--- config.mk ---
export PLATFORM = ihp-sg13g2
export DESIGN_NAME = vga_text_ctrl
export DESIGN_NICKNAME = d
export VERILOG_FILES = /design/src/rtl/vga_text_ctrl.sv
export SDC_FILE = /design/constraint.sdc
export NUM_CORES = 1
export LEC_CHECK = 0
export BUFFER_PORTS_ARGS = -buffer_cell sg13g2_buf_2
export CELL_PAD_IN_SITES_DETAIL_PLACEMENT = 0
export CELL_PAD_IN_SITES_GLOBAL_PLACEMENT = 1
export CORE_UTILIZATION = 51
export DETAILED_ROUTE_END_ITERATION = 16
export GPL_TIMING_DRIVEN = 0
export PLACE_DENSITY = 0.95
export SYNTH_ARGS = -nofsm -noshare
export SYNTH_HDL_FRONTEND = slang
export SYNTH_SLANG_ARGS = --single-unit
--- constraint.sdc ---
create_clock -name pclk -period 5.4 [get_ports pclk]
set_input_delay 1.08 -clock pclk [delete_from_list [all_inputs] [get_ports pclk]]
set_output_delay 1.08 -clock pclk [all_outputs]
set_load 0.02 [all_outputs]
--- src/rtl/vga_text_ctrl.sv ---
// Text-mode sequencer: 640x480@60 timing, 70x30 grid of 9x16 cells, frame-latched scroll and blinking cursor.
// ram_addr presents S0 cell address; char/h_font/v_font/c_valid/cursor valid in S1; hsync/vsync land in S2.
module vga_text_ctrl #(
  parameter int H_ACTIVE     = 640,
  parameter int H_FP         = 16,
  parameter int H_SYNC       = 96,
  parameter int H_BP         = 48,
  parameter int V_ACTIVE     = 480,
  parameter int V_FP         = 10,
  parameter int V_SYNC       = 2,
  parameter int V_BP         = 33,
  parameter int COLS         = 70,
  parameter int ROWS         = 30,
  parameter int BLINK_FRAMES = 30
) (
  input  logic        pclk,
  input  logic        rst,
  input  logic [4:0]  scroll_row,
  input  logic        cursor_en,
  input  logic [6:0]  cursor_col,
  input  logic [4:0]  cursor_row,
  output logic [11:0] ram_addr,
  input  logic [7:0]  ram_data,
  output logic [7:0]  char,
  output logic [3:0]  h_font,
  output logic [3:0]  v_font,
  output logic        c_valid,
  output logic        cursor,
  output logic        hsync,
  output logic        vsync,
  output logic        frame_start
);

  localparam int H_TOTAL = H_ACTIVE + H_FP + H_SYNC + H_BP;
  localparam int V_TOTAL = V_ACTIVE + V_FP + V_SYNC + V_BP;
  localparam int HW      = $clog2(H_TOTAL);
  localparam int VW      = $clog2(V_TOTAL);
  localparam int BW      = (BLINK_FRAMES > 1) ? $clog2(BLINK_FRAMES) : 1;

  localparam logic [HW-1:0] H_LAST = HW'(H_TOTAL - 1);
  localparam logic [HW-1:0] H_TEXT = HW'(COLS * 9);
  localparam logic [HW-1:0] HS_BEG = HW'(H_ACTIVE + H_FP);
  localparam logic [HW-1:0] HS_END = HW'(H_ACTIVE + H_FP + H_SYNC);
  localparam logic [VW-1:0] V_LAST = VW'(V_TOTAL - 1);
  localparam logic [VW-1:0] V_TEXT = VW'(ROWS * 16);
  localparam logic [VW-1:0] VS_BEG = VW'(V_ACTIVE + V_FP);
  localparam logic [VW-1:0] VS_END = VW'(V_ACTIVE + V_FP + V_SYNC);
  localparam logic [4:0]    ROWS5  = 5'(ROWS);
  localparam logic [6:0]    COLS7  = 7'(COLS);
  localparam logic [BW-1:0] BLINK_LAST = BW'(BLINK_FRAMES - 1);

  logic [HW-1:0] h_cnt;
  logic [VW-1:0] v_cnt;
  logic [3:0]    hf;
  logic [3:0]    vf;
  logic [6:0]    col;
  logic [4:0]    row;

  logic [4:0]    scroll_l;
  logic          cursor_en_l;
  logic [6:0]    cursor_col_l;
  logic [4:0]    cursor_row_l;
  logic          blink;
  logic [BW-1:0] blink_cnt;

  logic [11:0]   addr_q;
  logic          hs_p1;
  logic          vs_p1;

  logic          h_wrap;
  logic          frame_wrap;
  logic          text_area;
  logic [4:0]    scroll_adj;
  logic [5:0]    row_sum;
  logic [4:0]    phys_row;
  logic [11:0]   addr_calc;
  logic          cursor_hit;
  logic          hs_s0;
  logic          vs_s0;

  assign h_wrap     = (h_cnt == H_LAST);
  assign frame_wrap = h_wrap && (v_cnt == V_LAST);
  assign text_area  = (h_cnt < H_TEXT) && (v_cnt < V_TEXT);

  assign scroll_adj = (scroll_row >= ROWS5) ? (scroll_row - ROWS5) : scroll_row;
  assign row_sum    = {1'b0, row} + {1'b0, scroll_l};
  assign phys_row   = (row_sum >= {1'b0, ROWS5}) ? 5'(row_sum - {1'b0, ROWS5}) : row_sum[4:0];
  assign addr_calc  = ({7'd0, phys_row} * {5'd0, COLS7}) + {5'd0, col};

  // Outside the text area the address freezes so the RAM is not toggled needlessly.
  assign ram_addr   = text_area ? addr_calc : addr_q;
  assign char       = ram_data;

  assign cursor_hit = text_area && cursor_en_l && blink &&
                      (col == cursor_col_l) && (row == cursor_row_l);
  assign hs_s0      = !((h_cnt >= HS_BEG) && (h_cnt < HS_END));
  assign vs_s0      = !((v_cnt >= VS_BEG) && (v_cnt < VS_END));

  always_ff @(posedge pclk) begin
    if (rst) begin
      h_cnt <= '0;
      v_cnt <= '0;
      hf    <= '0;
      vf    <= '0;
      col   <= '0;
      row   <= '0;
    end else begin
      h_cnt <= h_wrap ? '0 : h_cnt + 1'b1;

      if (h_wrap) begin
        hf  <= '0;
        col <= '0;
      end else if (h_cnt < H_TEXT) begin
        if (hf == 4'd8) begin
          hf  <= '0;
          col <= col + 7'd1;
        end else begin
          hf  <= hf + 4'd1;
        end
      end

      if (frame_wrap) begin
        v_cnt <= '0;
        vf    <= '0;
        row   <= '0;
      end else if (h_wrap) begin
        v_cnt <= v_cnt + 1'b1;
        if (v_cnt < V_TEXT) begin
          vf <= vf + 4'd1;
          if (vf == 4'd15) row <= row + 5'd1;
        end
      end
    end
  end

  // Display controls only change at the frame boundary to avoid tearing.
  always_ff @(posedge pclk) begin
    if (rst) begin
      scroll_l     <= '0;
      cursor_en_l  <= 1'b0;
      cursor_col_l <= '0;
      cursor_row_l <= '0;
      blink        <= 1'b1;
      blink_cnt    <= '0;
    end else if (frame_wrap) begin
      scroll_l     <= scroll_adj;
      cursor_en_l  <= cursor_en;
      cursor_col_l <= cursor_col;
      cursor_row_l <= cursor_row;
      if (blink_cnt == BLINK_LAST) begin
        blink_cnt <= '0;
        blink     <= ~blink;
      end else begin
        blink_cnt <= blink_cnt + 1'b1;
      end
    end
  end

  always_ff @(posedge pclk) begin
    if (rst) begin
      addr_q      <= '0;
      h_font      <= '0;
      v_font      <= '0;
      c_valid     <= 1'b0;
      cursor      <= 1'b0;
      hs_p1       <= 1'b1;
      vs_p1       <= 1'b1;
      hsync       <= 1'b1;
      vsync       <= 1'b1;
      frame_start <= 1'b0;
    end else begin
      addr_q      <= ram_addr;
      h_font      <= hf;
      v_font      <= vf;
      c_valid     <= text_area;
      cursor      <= cursor_hit;
      hs_p1       <= hs_s0;
      vs_p1       <= vs_s0;
      hsync       <= hs_p1;
      vsync       <= vs_p1;
      // Registered so it is high exactly while S0 sits at h=0, v=0, but never straight out of reset.
      frame_start <= frame_wrap;
    end
  end

endmodule

## Word level (Yosys, flattened, before mapping)

Index checks and enable logic that the tools add are counted.

| word-level totals | value |
|---|---|
| bits in registers | 91 |
| input bits | 28 |
| output and inout bits | 33 |
| word-level logic and storage cells | 71 |

| operators by class | value |
|---|---|
| add/sub/neg operators | 11 |
| multipliers | 1 |
| order comparisons | 8 |
| equal/unequal tests | 7 |
| multiplexer cells | 5 |
| bitwise operators | 1 |
| reductions and logical operators | 16 |

Operators with widths:

| operator | number |
|---|---|
| $add A10 B1 Y10 const B | 2 |
| $eq A10 B10 Y1 const B | 2 |
| $lt A10 B10 Y1 const B | 2 |
| $lt A10 B9 Y1 const B | 2 |
| $mux W5 | 3 |
| $add A12 B7 Y12 | 1 |
| $mux W12 | 1 |
| $mul A5 B6 Y11 const B | 1 |
| $add A5 B1 Y5 const B | 2 |
| $ge A10 B10 Y1 const B | 1 |
| $ge A10 B9 Y1 const B | 1 |
| $sub A5 B5 Y5 const B | 2 |
| $add A4 B1 Y4 const B | 2 |
| $eq A4 B4 Y1 const B | 2 |
| $logic_and A1 B1 Y1 | 8 |
| $add A7 B1 Y7 const B | 1 |
| $eq A7 B7 Y1 | 1 |
| $add A5 B5 Y6 | 1 |
| $ge A6 B5 Y1 const B | 1 |
| $reduce_and A2 Y1 | 3 |
| $eq A5 B5 Y1 | 1 |
| $eq A5 B5 Y1 const B | 1 |
| $ge A5 B5 Y1 const B | 1 |
| $mux W4 | 1 |
| other kinds (4) | 6 |

## Longest topological paths before layout

Gate-level depths: netlist (run 1).

| depth | value |
|---|---|
| word-level depth | 6 |
| gate-level depth with buffers | 16 |
| mapped depth without buffers | 12 |

## Least setup slack after synthesis (run 1)

No wires, ideal clock.

| timing path | value |
|---|---|
| path kind | register to output |
| from | reg row[4] |
| to | out ram_addr[8] |
| data arrival time | 2158 ps |
| required time | 4320 ps |
| path slack | 2162 ps |
| stages on the path, launching flop included | 15 |
| path buffers | 2 |
| path through | dfrbpq_1 buf_8 xor2_1 a21oi_1 or4_1 a21o_1 buf_8 nor2_2 a221oi_1 a221oi_1 nand2_2 o21ai_1 nor3_2 or2_1 o21ai_1 |

| between the ends | value |
|---|---|
| word-level cells in the longest chain between the ends | 6 |
| elaborated cells between the ends (all ways) | 7 |
| those cells by class | 3 x add/sub; 1 x mul; 1 x order compare; 2 x mux |

Ends and longest elaborated chain:

| item | RTL line | RTL |
|---|---|---|
| start, declared | 57 | `logic [4:0] row;` |
| start signal, assigned | 130 | `if (vf == 4'd15) row <= row + 5'd1;` |
| $add A5 B5 Y6 (*) | 86 | `assign row_sum = {1'b0, row} + {1'b0, scroll_l};` |
| $sub A5 B5 Y5 / $ge A6 B5 Y1 (equally long branches) | 87 | `assign phys_row = (row_sum >= {1'b0, ROWS5}) ? 5'(row_sum - {1'b0, ROWS5}) : row_sum[4:0];` |
| $mux W5 (*) | 87 |  |
| $mul A5 B6 Y11 (*) | 88 | `assign addr_calc = ({7'd0, phys_row} * {5'd0, COLS7}) + {5'd0, col};` |
| $add A12 B7 Y12 (*) | 88 |  |
| $mux W12 (*) | 91 | `assign ram_addr = text_area ? addr_calc : addr_q;` |
| end, declared | 22 | `output logic [11:0] ram_addr,` |

Every way passes the cells marked *; elsewhere a longest branch is shown, timed or not.

## Worst setup path after layout (run 1)

| timing path | value |
|---|---|
| from | reg scroll_l[2] |
| to | out ram_addr[10] |

| between the ends | value |
|---|---|
| word-level cells in the longest chain between the ends | 6 |
| elaborated cells between the ends (all ways) | 7 |
| those cells by class | 3 x add/sub; 1 x mul; 1 x order compare; 2 x mux |

Ends and longest elaborated chain:

| item | RTL line | RTL |
|---|---|---|
| start, declared | 59 | `logic [4:0] scroll_l;` |
| start signal, assigned | 146 | `scroll_l <= scroll_adj;` |
| $add A5 B5 Y6 (*) | 86 |  |
| $sub A5 B5 Y5 / $ge A6 B5 Y1 (equally long branches) | 87 |  |
| $mux W5 (*) | 87 |  |
| $mul A5 B6 Y11 (*) | 88 |  |
| $add A12 B7 Y12 (*) | 88 |  |
| $mux W12 (*) | 91 |  |

Marked as above.

==> impl_metrics.csv, run 1 <==
group,metric,value,unit
run_status,run_status,"finished, violations left",
run_status,failed_checks,"fanout limit",
clock_network,worstSkewPairLatency,0.29,ns
clock_network,clock_sink_total,91,
timing,min_period,4.32,ns
worst_setup_path,cp.arrival,3.24,ns
global_routing,grt_pass1_wl,32300,µm
timing,final_critical_path_setup_slack,1.08,ns
global_routing,globalRouteTotalUtil,0.0894,
synth,postSynthRegisterBits,91,
clock_network,clk_path_buf_depth,2,
timing,fin_worst_skew,0.00665,ns
worst_setup_path,r2r_end,"addr_q[10]",
drt,vias_per_cell,5.74,
drt,wl_metal2,10900,µm
place,dp_slack,1.47,ns
synth,dominantRegCellSynth,"sg13g2_dfrbpq_1",
synth,synth_top_area_frac,0.436,
timing,final.period_utilization,0.799,
drt,drt_first_iter_violations,365,
floorplan,effective_utilization_at_floorplan,0.518,
cells_and_area,final_layout_size_suffix_gt1_frac,0.109,
worst_setup_path,crit_path_start_kind,"flip-flop",
drt,drc,0,
worst_setup_path,critical_path.startpoint,"scroll_l[2]",
timing,hold_violations,0,
floorplan,core_area,19700,µm²
synth,yosysTopAreaCell,"sg13g2_dfrbpq_1",
synth,synthTopCellsByArea,"sg13g2_dfrbpq_1 (44%), sg13g2_nor2_1 (6.2%), sg13g2_xnor2_1 (5.8%)",
timing,setup-tns-final,0,ns
drt,wl_metal4,784,µm
floorplan,floorplan.die_area,31200,µm²
drt,drt-total-wl,20100,µm
cells_and_area,sequential_cell_area,4460,µm²
drt,route.detailed.wl_per_inst,22.8,µm
floorplan,dieHeight,177,µm
synth,syn_area,10200,µm²
timing,tightest_slew,0.408,ns
synth,synth_most_common_cell,"sg13g2_dfrbpq_1",
worst_setup_path,critical_path_peak_fanout,8,
worst_setup_path,crit-reg2reg-launch,"scroll_l[2]",
worst_setup_path,r2r_slack,2.42,ns
cells_and_area,stdcell_count,881,
drt,via_count,5058,
drt,number_of_antenna_violating_nets_in_the_routed_design,0,
drt,drt-pass1-iter-count,4,
place,numPlacedInstances,859,
floorplan,fp-row-count,37,
pwr,power-per-cell-area,130,nW/µm²
worst_setup_path,rr_worst_depth,17,
cells_and_area,inserted_diodes,0,
global_routing,maximum_number_of_pins_on_one_net_before_global_route_repair,17,
timing,setup_viol,0,
synth,seq_area_frac_synth,0.436,
global_routing,grt_antenna_before_repair,0,
worst_hold_path,holdPathStages,1,
timing,final_slew_violations,0,
place,place.detailed.hpwl,15700,µm
clock_network,numCtsBuffers,17,
run,cap_viol_max_count,0,
cells_and_area,area_of_the_multi_input_gates,5080,µm²
floorplan,ios,61,
pwr,power_leakage,0.525,µW
synth,syn_avg_cell_area,14.9,µm²
timing,grt_setup_unrepaired,"no",
worst_hold_path,hold_path_class,"reg -> reg",
pwr,vdd_drop_max,5.33,mV
clock_network,clkTransAtPathRegs,0.03,ns
place,gpl.final_weighted_congestion,0.491,
clock_network,root_buffer,"sg13g2_buf_8",
place,place.port_buffers,51,
clock_network,postCtsSetupBuffers,0,
cells_and_area,flow.area_growth_from_synthesis,20.7,%
synth,syn-instance-count,687,
cells_and_area,fin_nets,906,
worst_setup_path,worstPathRequired,4.32,ns
clock_network,clock_tree.htree_level_count,4,
synth,synthTopCellsByCount,"sg13g2_dfrbpq_1 (91), sg13g2_nor2_1 (88), sg13g2_nand2_1 (70)",
worst_setup_path,worstSetupPathType,"reg -> out",
worst_setup_path,worstSetupEndpoint,"ram_addr[10]",
synth,ys_warn_count,1,
clock_network,cts_resized,0,
cells_and_area,fill_cells,1053,
floorplan,taps,0,
clock_network,tritoncts_clock_tree,"done",
global_routing,grt_pass1_vias,4983,
drt,metal3_wirelength,8400,µm
worst_setup_path,setup.worst_path.end_class,"output port",
timing,fanout_violations,1,
clock_network,cts_hold_bufs,0,
synth,yosysUniqueCellTypes,34,
timing,max_clock_freq,232,MHz
global_routing,overflow,0,
timing,relSlewSlack,0.837,
floorplan,die-width,177,µm
power breakdown:
part	total [µW]	switching [µW]	internal, µW
logic	37.7	25.0	12.6
registers	916	3.05	913
clock network	650	204	446
total	1600	232	1370
sequential cells by signal, summed over array words and instances, names as in the netlist, 5 cells and up:
signal / count
addr_q: 12
h_cnt: 10
v_cnt: 10
col: 7
cursor_col_l: 7
blink_cnt: 5
cursor_row_l: 5
row: 5
scroll_l: 5
worst max-delay path, stage by stage, from the launching register on:
cell             delay, ns
sg13g2_dfrbpq_1       0.17
sg13g2_buf_4          0.07
sg13g2_buf_1          0.14
sg13g2_a221oi_1       0.18
sg13g2_buf_2          0.12
sg13g2_buf_1          0.17
sg13g2_o21ai_1        0.20
sg13g2_o21ai_1        0.27
sg13g2_buf_2          0.16
sg13g2_buf_1          0.18
sg13g2_nand3_1        0.11
sg13g2_a22oi_1        0.22
sg13g2_o21ai_1        0.13
sg13g2_nand4_1        0.11
sg13g2_a22oi_1        0.19
sg13g2_nor3_2         0.17
sg13g2_mux2_1         0.21
sg13g2_nand2_1        0.06
sg13g2_buf_2          0.10
layer usage:
layer   up-vias  GRT usage
Metal1     2670          -
Metal2     2252      0.238
Metal3      134      0.131
Metal4        2          0
Metal5        -          0
cell usage in the layout (no fill, tap or decap), drive strengths merged:
master and instances:
and2 12, xor2 27, nand4 10, nor2b 21, dfrbpq 91, tiehi 91, nand3b 4, a21o 5
a21oi 52, inv 22, mux2 4, a221oi 9, nand2 73, and3 3, or4 4, a22oi 11
o21ai 47, nor3 16, nand2b 24, nor2 90, buf 160, nor4 13, or2 13, and4 5
or3 6, nand3 27, xnor2 41
kinds of logic (layout without fill, tap and decap cells):
logic type	Yosys count	after routing	share of synthesized area
multiplexers	4	4	0.00710
AND/OR/NAND/NOR	321	321	0.273
buffers and inverters	78	182	0.0660
flip-flops	91	91	0.436
XOR/XNOR	68	68	0.0966
other	1	91	0.000710
AO/OA/AOI/OAI	124	124	0.120
area by class of cell:
class                   instances  share of cell area
repair buffers                 82              0.0557
multi-input cells             517               0.412
inverters                      17             0.00750
flip-flops and latches         91               0.361
plain buffers                  61              0.0472
clock buffers                  17              0.0607
tie cells                      91              0.0535
clock inverters                 5             0.00221
worst min-delay path by stage:
stage	from	end
6_report	hs_p1	hsync
5_1_grt	hs_p1	hsync
4_1_cts	cursor_en_l	cursor
3_5_place_dp	hs_p1	hsync
3_3_place_gp	hs_p1	hsync
2_1_floorplan	cursor_en_l	cursor
metrics by stage:
step	power, µW	hold WS, ns	area (µm²)	utilization
2_1_floorplan	945	0.266	10900	-
3_3_place_gp	958	0.275	11300	0.574
6_report	1600	0.294	12300	0.625
5_1_grt	1640	0.304	12300	0.625
4_1_cts	1610	0.274	12300	0.625
3_5_place_dp	961	0.287	11600	0.586
No activity file was read; power rests on OpenSTA's default activity.
==> run 2, diff against run 1 <==
--- a/config.mk
+++ b/config.mk
@@ -8,10 +8,10 @@
 export BUFFER_PORTS_ARGS = -buffer_cell sg13g2_buf_2
 export CELL_PAD_IN_SITES_DETAIL_PLACEMENT = 0
 export CELL_PAD_IN_SITES_GLOBAL_PLACEMENT = 1
-export CORE_UTILIZATION = 51
+export CORE_UTILIZATION = 43
 export DETAILED_ROUTE_END_ITERATION = 16
 export GPL_TIMING_DRIVEN = 0
-export PLACE_DENSITY = 0.95
+export PLACE_DENSITY = 0.87
 export SYNTH_ARGS = -nofsm -noshare
 export SYNTH_HDL_FRONTEND = slang
 export SYNTH_SLANG_ARGS = --single-unit
==> constraint.sdc (replaced) <==
create_clock -name pclk -period 3.6 [get_ports pclk]
set_input_delay 0.72 -clock pclk [delete_from_list [all_inputs] [get_ports pclk]]
set_output_delay 0.72 -clock pclk [all_outputs]
set_load 0.02 [all_outputs]
==> run 2 against run 1 <==
Against the previous run:
- the flow still finishes with violations (fanout limit)
- combinational power up 46%
- final area up 3.4%
- clock power up 49%
- register-to-register slack worse by 1.3 ns
- setup slack worse by 0.97 ns
==> impl_metrics.csv, run 2 (synthesized netlist as in run 1, its figures left out) <==
group,metric,value,unit
run_status,run_status,"finished, violations left",
run_status,failed_checks,"fanout limit",
place,numPlacedInstances,859,
place,gpl.final_weighted_congestion,0.524,
drt,route.detailed.wl_per_inst,21.6,µm
cells_and_area,largest_registers,"addr_q (12), h_cnt (10), v_cnt (10)",
timing,final.period_utilization,0.968,
floorplan,floorplan.die_area,35800,µm²
clock_network,tritoncts_clock_tree,"done",
pwr,power-per-cell-area,188,nW/µm²
worst_setup_path,crit_path_max_incr_delay,0.21,ns
cells_and_area,stdcell_count,926,
floorplan,ios,61,
timing,fin_worst_skew,0.00572,ns
cells_and_area,area_of_the_multi_input_gates,5110,µm²
drt,vias_per_cell,5.50,
cells_and_area,fin_nets,951,
pwr,power_leakage,0.708,µW
worst_setup_path,cp_top_family,"compound AO/OA/AOI/OAI gates",
worst_setup_path,path_cells,"buf_4, buf_4, a22oi_1, o21ai_1, buf_2, a21oi_1, a221oi_1, buf_2, buf_1, nor4_1, a21o_1, o21ai_1, nand4_1, a22oi_1, buf_1, or3_1, a21o_1, nand2_1, buf_2",
worst_setup_path,worst-path-buf-inv,7,
global_routing,overflow,0,
cells_and_area,final_core_util,0.550,
clock_network,clock_sink_total,91,
drt,via_count,5093,
global_routing,grt_pass1_wl,31500,µm
worst_setup_path,crit_path_start_kind,"flip-flop",
timing,tightest_slew,0.344,ns
global_routing,maximum_number_of_pins_on_one_net_before_global_route_repair,17,
clock_network,numCtsBuffers,17,
clock_network,clock_tree.htree_level_count,4,
timing,relSlewSlack,0.863,
timing,setup_viol,0,
worst_setup_path,cp.arrival,2.76,ns
timing,hold_violations,0,
drt,drt-total-wl,20000,µm
drt,number_of_antenna_violating_nets_in_the_routed_design,0,
cells_and_area,final_layout_size_suffix_gt1_frac,0.131,
floorplan,effective_utilization_at_floorplan,0.440,
floorplan,die-width,189,µm
worst_hold_path,hold_path_class,"reg -> reg",
worst_setup_path,cp_slowest_cell,"sg13g2_a221oi_1",
global_routing,grt_antenna_before_repair,0,
place,place.port_buffers,51,
timing,final_critical_path_setup_slack,0.116,ns
place,dp_slack,-0.0162,ns
cells_and_area,max_reg_flops,12,
cells_and_area,layout.cells.most_common,"sg13g2_buf_1",
pwr,vdd_drop_max,3.13,mV
cells_and_area,fill_cells,1361,
drt,drt-pass1-iter-count,4,
worst_setup_path,critical_path_peak_fanout,8,
floorplan,dieHeight,189,µm
timing,final_slew_violations,0,
place,place.detailed.hpwl,15300,µm
clock_network,clk_path_buf_depth,2,
cells_and_area,registers.top_by_ff_count,"addr_q",
cells_and_area,inserted_diodes,0,
cells_and_area,mostFrequentLayoutCells,"sg13g2_buf_1 (102), sg13g2_dfrbpq_1 (91), sg13g2_tiehi (91)",
clock_network,worstSkewPairLatency,0.30,ns
global_routing,globalRouteTotalUtil,0.0754,
global_routing,grt_pass1_vias,5127,
timing,hold_ws,0.288,ns
run,cap_viol_max_count,0,
drt,drt_first_iter_violations,327,
clock_network,root_buffer,"sg13g2_buf_8",
worst_setup_path,setup.worst_path.end_class,"output port",
worst_setup_path,worstPathRequired,2.88,ns
drt,drc,0,
floorplan,taps,0,
timing,fanout_violations,1,
cells_and_area,flow.area_growth_from_synthesis,24.9,%
timing,min_period,3.48,ns
worst_setup_path,crit_top_cell,"sg13g2_buf_2",
cells_and_area,sequential_cell_area,4460,µm²
floorplan,fp-row-count,40,
worst_setup_path,worstSetupPathType,"reg -> out",
timing,max_clock_freq,287,MHz
clock_network,clkTransAtPathRegs,0.03,ns
floorplan,core_area,23200,µm²
[run 2: cell count changes in the layout (fill, tap and decap cells not counted), sizes merged]
cell / before / now
buf: 160 / 205
[run 2: stage by stage]
stage          TNS (ns)  instance area [µm²]  power (µW)
2_1_floorplan         0                10900        1420
3_3_place_gp          0                11300        1440
3_5_place_dp    -0.0162                11600        1440
4_1_cts        -0.00517                12500        2420
5_1_grt          -0.163                12800        2460
6_report              0                12800        2400
[run 2: final timing paths]
check | startpoint | to | slack [ns] | depth (start not counted)
max | row[0] | ram_addr[7] | 0.12 | 19
min | hs_p1 | hsync | 0.29 | 1
max reg2reg | row[0] | addr_q[7] | 1.11 | 18
min reg2reg | hs_p1 | hsync | 0.29 | 1
[run 2: where the power goes]
part	switching (µW)	internal, µW
clock network	302	668
registers	4.50	1370
logic	36.2	18.9
total	343	2060
[run 2: area by class of cell]
cell class / instances / area share
Buffer: 60 / 0.0452
Clock buffer: 17 / 0.0587
Clock inverter: 5 / 0.00213
Inverter: 17 / 0.00739
Multi-Input combinational cell: 517 / 0.400
Sequential cell: 91 / 0.349
Tie cell: 91 / 0.0517
Timing Repair Buffer: 128 / 0.0853
[run 2: metal layers]
metal,global-route usage,vias up,wire (µm)
Metal4,0.000500,0,544
Metal2,0.182,2239,10500
Metal3,0.125,96,8960
Metal5,0,-,0
Metal1,-,2758,-
[run 2: repair_timing]
item	4_1_cts	5_1_grt
endpoints found under the setup margin	7	7
resized for setup	6	20
cloned	0	0
setup buffers	13	33
hold endpoints to repair	0	0
pin swaps	9	27
hold buffers	0	0
==> run 3, diff against run 2 <==
--- a/config.mk
+++ b/config.mk
@@ -5,13 +5,14 @@
 export SDC_FILE = /design/constraint.sdc
 export NUM_CORES = 1
 export LEC_CHECK = 0
+export ABC_AREA = 1
 export BUFFER_PORTS_ARGS = -buffer_cell sg13g2_buf_2
 export CELL_PAD_IN_SITES_DETAIL_PLACEMENT = 0
 export CELL_PAD_IN_SITES_GLOBAL_PLACEMENT = 1
-export CORE_UTILIZATION = 43
+export CORE_UTILIZATION = 41
 export DETAILED_ROUTE_END_ITERATION = 16
 export GPL_TIMING_DRIVEN = 0
-export PLACE_DENSITY = 0.87
+export PLACE_DENSITY = 0.86
 export SYNTH_ARGS = -nofsm -noshare
 export SYNTH_HDL_FRONTEND = slang
 export SYNTH_SLANG_ARGS = --single-unit
==> run 3 against run 2 <==
Against the previous run:
- the flow still finishes with violations (fanout limit)
- setup slack better by 0.080 ns
- final cell count down 13%
- combinational power down 6.0%
- critical path depth up 3
- fmax up 2.3%
- sequential power about the same
- first-iteration DRC count down 26%
- core utilization down 2.9 points
- critical endpoint is now ram_addr[9]
- highest routed layer unchanged
==> impl_metrics.csv, run 3 <==
group,metric,value,unit
worst_hold_path,hold_path_startpoint,"h_cnt[0]",
drt,drt-pass1-iter-count,4,
drt,number_of_antenna_violating_nets_in_the_routed_design,0,
floorplan,floorplan.die_area,33000,µm²
clock_network,clkTransAtPathRegs,0.03,ns
place,numPlacedInstances,771,
drt,vias_per_cell,5.14,
worst_hold_path,hold_path_class,"reg -> reg",
global_routing,grt_antenna_before_repair,0,
run_status,run_status,"finished, violations left",
clock_network,clock_sink_total,91,
worst_setup_path,cp_slowest_cell,"sg13g2_dfrbpq_2",
floorplan,ios,61,
drt,wl_metal2,9270,µm
place,gpl.final_weighted_congestion,0.484,
pwr,power_leakage,0.674,µW
floorplan,die-width,182,µm
worst_setup_path,critical_path_peak_fanout,5,
cells_and_area,stdcell_count,806,
worst_setup_path,crit_top_cell,"sg13g2_nand2_2",
timing,min_period,3.40,ns
drt,wl_metal4,488,µm
drt,drc,0,
cells_and_area,inserted_diodes,0,
synth,synthTopCellsByArea,"sg13g2_dfrbpq_1 (51%), sg13g2_nand2_1 (8.6%), sg13g2_nor2_1 (6.4%)",
pwr,sw_frac_of_total,0.146,
clock_network,clk_path_buf_depth,2,
cells_and_area,final_layout_size_suffix_gt1_frac,0.128,
worst_setup_path,r2r_slack,1.09,ns
timing,fanout_violations,1,
synth,syn_area,8810,µm²
clock_network,numCtsBuffers,17,
clock_network,clock_tree.htree_level_count,4,
drt,metal3_wirelength,6570,µm
synth,seq_area_frac_synth,0.506,
run_status,failed_checks,"fanout limit",
synth,syn_avg_cell_area,14.3,µm²
worst_setup_path,worstPathRequired,2.88,ns
cells_and_area,mostFrequentLayoutCells,"sg13g2_nand2_1 (96), sg13g2_inv_1 (96), sg13g2_tiehi (91)",
worst_hold_path,whs_endpoint,"h_cnt[0]",
timing,final_slew_violations,0,
cells_and_area,flow.area_growth_from_synthesis,23.9,%
global_routing,grt_pass1_wl,25800,µm
global_routing,globalRouteTotalUtil,0.0678,
worst_setup_path,crit_path_start_kind,"flip-flop",
synth,syn-instance-count,617,
clock_network,tritoncts_clock_tree,"done",
timing,final.period_utilization,0.946,
timing,setup_viol,0,
floorplan,taps,0,
pwr,total_power,2400,µW
worst_setup_path,path_cells,"nand2_2, o21ai_1, xnor2_1, nor2_2, nor2b_2, nand3_1, nand2_2, nand2_2, xnor2_1, nand2_1, xnor2_1, buf_1, a21oi_2, nand2_1, nand2_2, a21oi_2, nand2_2, nand3_1, nand2b_2, nand3_1, nand2_1, buf_2",
cells_and_area,fin_nets,831,
worst_setup_path,worst-path-buf-inv,2,
pwr,vdd_drop_max,8.94,mV
clock_network,root_buffer,"sg13g2_buf_8",
pwr,power.internal,2050,µW
global_routing,overflow,0,
cells_and_area,registers.top_by_ff_count,"addr_q",
worst_setup_path,rr_worst_depth,22,
synth,dominantRegCellSynth,"sg13g2_dfrbpq_1",
global_routing,maximum_number_of_pins_on_one_net_before_global_route_repair,17,
pwr,total_switching_power,350,µW
timing,max_clock_freq,294,MHz
synth,ys_warn_count,1,
synth,yosysTopAreaCell,"sg13g2_dfrbpq_1",
worst_setup_path,cp_top_family,"simple AND/OR/NAND/NOR gates",
pwr,power-per-cell-area,220,nW/µm²
timing,final_critical_path_setup_slack,0.196,ns
worst_setup_path,crit_path_max_incr_delay,0.20,ns
worst_hold_path,holdPathStages,1,
pwr,seq_power_share,0.570,
synth,synth_most_common_cell,"sg13g2_nand2_1",
worst_setup_path,worstSetupPathType,"reg -> out",
timing,tightest_slew,0.308,ns
pwr,p_comb_frac,0.022,
synth,synth_top_area_frac,0.506,
worst_setup_path,crit-reg2reg-launch,"row[0]",
drt,via_count,4139,
drt,drt_first_iter_violations,243,
worst_setup_path,setup.worst_path.end_class,"output port",
timing,fin_worst_skew,0.00258,ns
clock_network,worstSkewPairLatency,0.29,ns
worst_setup_path,cp.arrival,2.68,ns
floorplan,effective_utilization_at_floorplan,0.420,
worst_setup_path,r2r_end,"addr_q[9]",
synth,yosysUniqueCellTypes,30,
place,place.port_buffers,51,
pwr,power.share.clock,0.408,
floorplan,dieHeight,182,µm
floorplan,fp-row-count,38,
place,place.detailed.hpwl,12900,µm
drt,route.detailed.wl_per_inst,20.3,µm
run,cap_viol_max_count,0,
cells_and_area,largest_registers,"addr_q (12), h_cnt (10), v_cnt (10)",
place,dp_slack,0.339,ns
timing,hold_violations,0,
timing,relSlewSlack,0.877,
drt,drt-total-wl,16300,µm
global_routing,grt_pass1_vias,4122,
cells_and_area,max_reg_flops,12,
clock_network,cts_hold_bufs,0,
synth,postSynthRegisterBits,91,
synth,synthTopCellsByCount,"sg13g2_nand2_1 (104), sg13g2_dfrbpq_1 (91), sg13g2_inv_1 (91)",
floorplan,core_area,21000,µm²
[run 3: power by group through the flow]
stage,Combinational (µW),Clock [µW],Sequential (µW)
final,51.9,981,1370
after detailed placement,51.3,0,1380
after global placement,47.5,0,1380
after CTS,51.5,995,1370
after floorplan,27.3,0,1380
after global routing,58.9,1040,1370
[run 3: cell families (layout without fill, tap and decap cells)]
logic type / after synthesis / after routing / share of synthesized area
buf+inv: 113 / 212 / 0.0764
other cells: 1 / 91 / 0.000824
flops: 91 / 91 / 0.506
simple gates: 320 / 320 / 0.300
xor+xnor: 25 / 25 / 0.0412
mux: 2 / 2 / 0.00412
compound gates: 65 / 65 / 0.0716
[run 3: worst max path at each step]
stage,start,endpoint,slack (ns),depth (start not counted)
after global routing,scroll_l[1],ram_addr[9],-0.05,22
after floorplan,row[0],ram_addr[8],0.76,21
final,row[0],ram_addr[9],0.20,22
after detailed placement,row[0],ram_addr[8],0.34,22
after CTS,row[0],ram_addr[10],0.01,21
after global placement,row[0],ram_addr[8],0.40,22
[run 3: repair_timing]
action,in CTS,in global routing
setup endpoints to repair,0,7
setup buffers,0,15
resized for setup,0,14
[run 3: stage by stage]
stage / hold slack (ns) / util / instance area [µm²] / setup TNS, ns
final: 0.263 / 0.521 / 10900 / 0
after global routing: 0.279 / 0.521 / 10900 / -0.133
after CTS: 0.267 / 0.515 / 10800 / 0
after detailed placement: 0.258 / 0.478 / 10000 / 0
after global placement: 0.257 / 0.474 / 9920 / 0
after floorplan: 0.246 / - / 9460 / 0
[run 3: cell type report]
type                    count  area [µm²]
plain buffers              19         138
clock buffers              17         749
clock inverters             5        27.2
fillers                  1226       10000
inverters                  92         503
multi-input cells         412        3710
flip-flops and latches     91        4470
tie cells                  91         660
repair buffers             79         666
[run 3: per-layer routing]
layer / up-vias / part of all wire / GRT usage
Metal3: 65 / 0.40 / 0.0993
Metal1: 2311 / - / -
Metal5: - / 0 / 0
Metal4: 0 / 0.030 / 0
Metal2: 1763 / 0.57 / 0.182
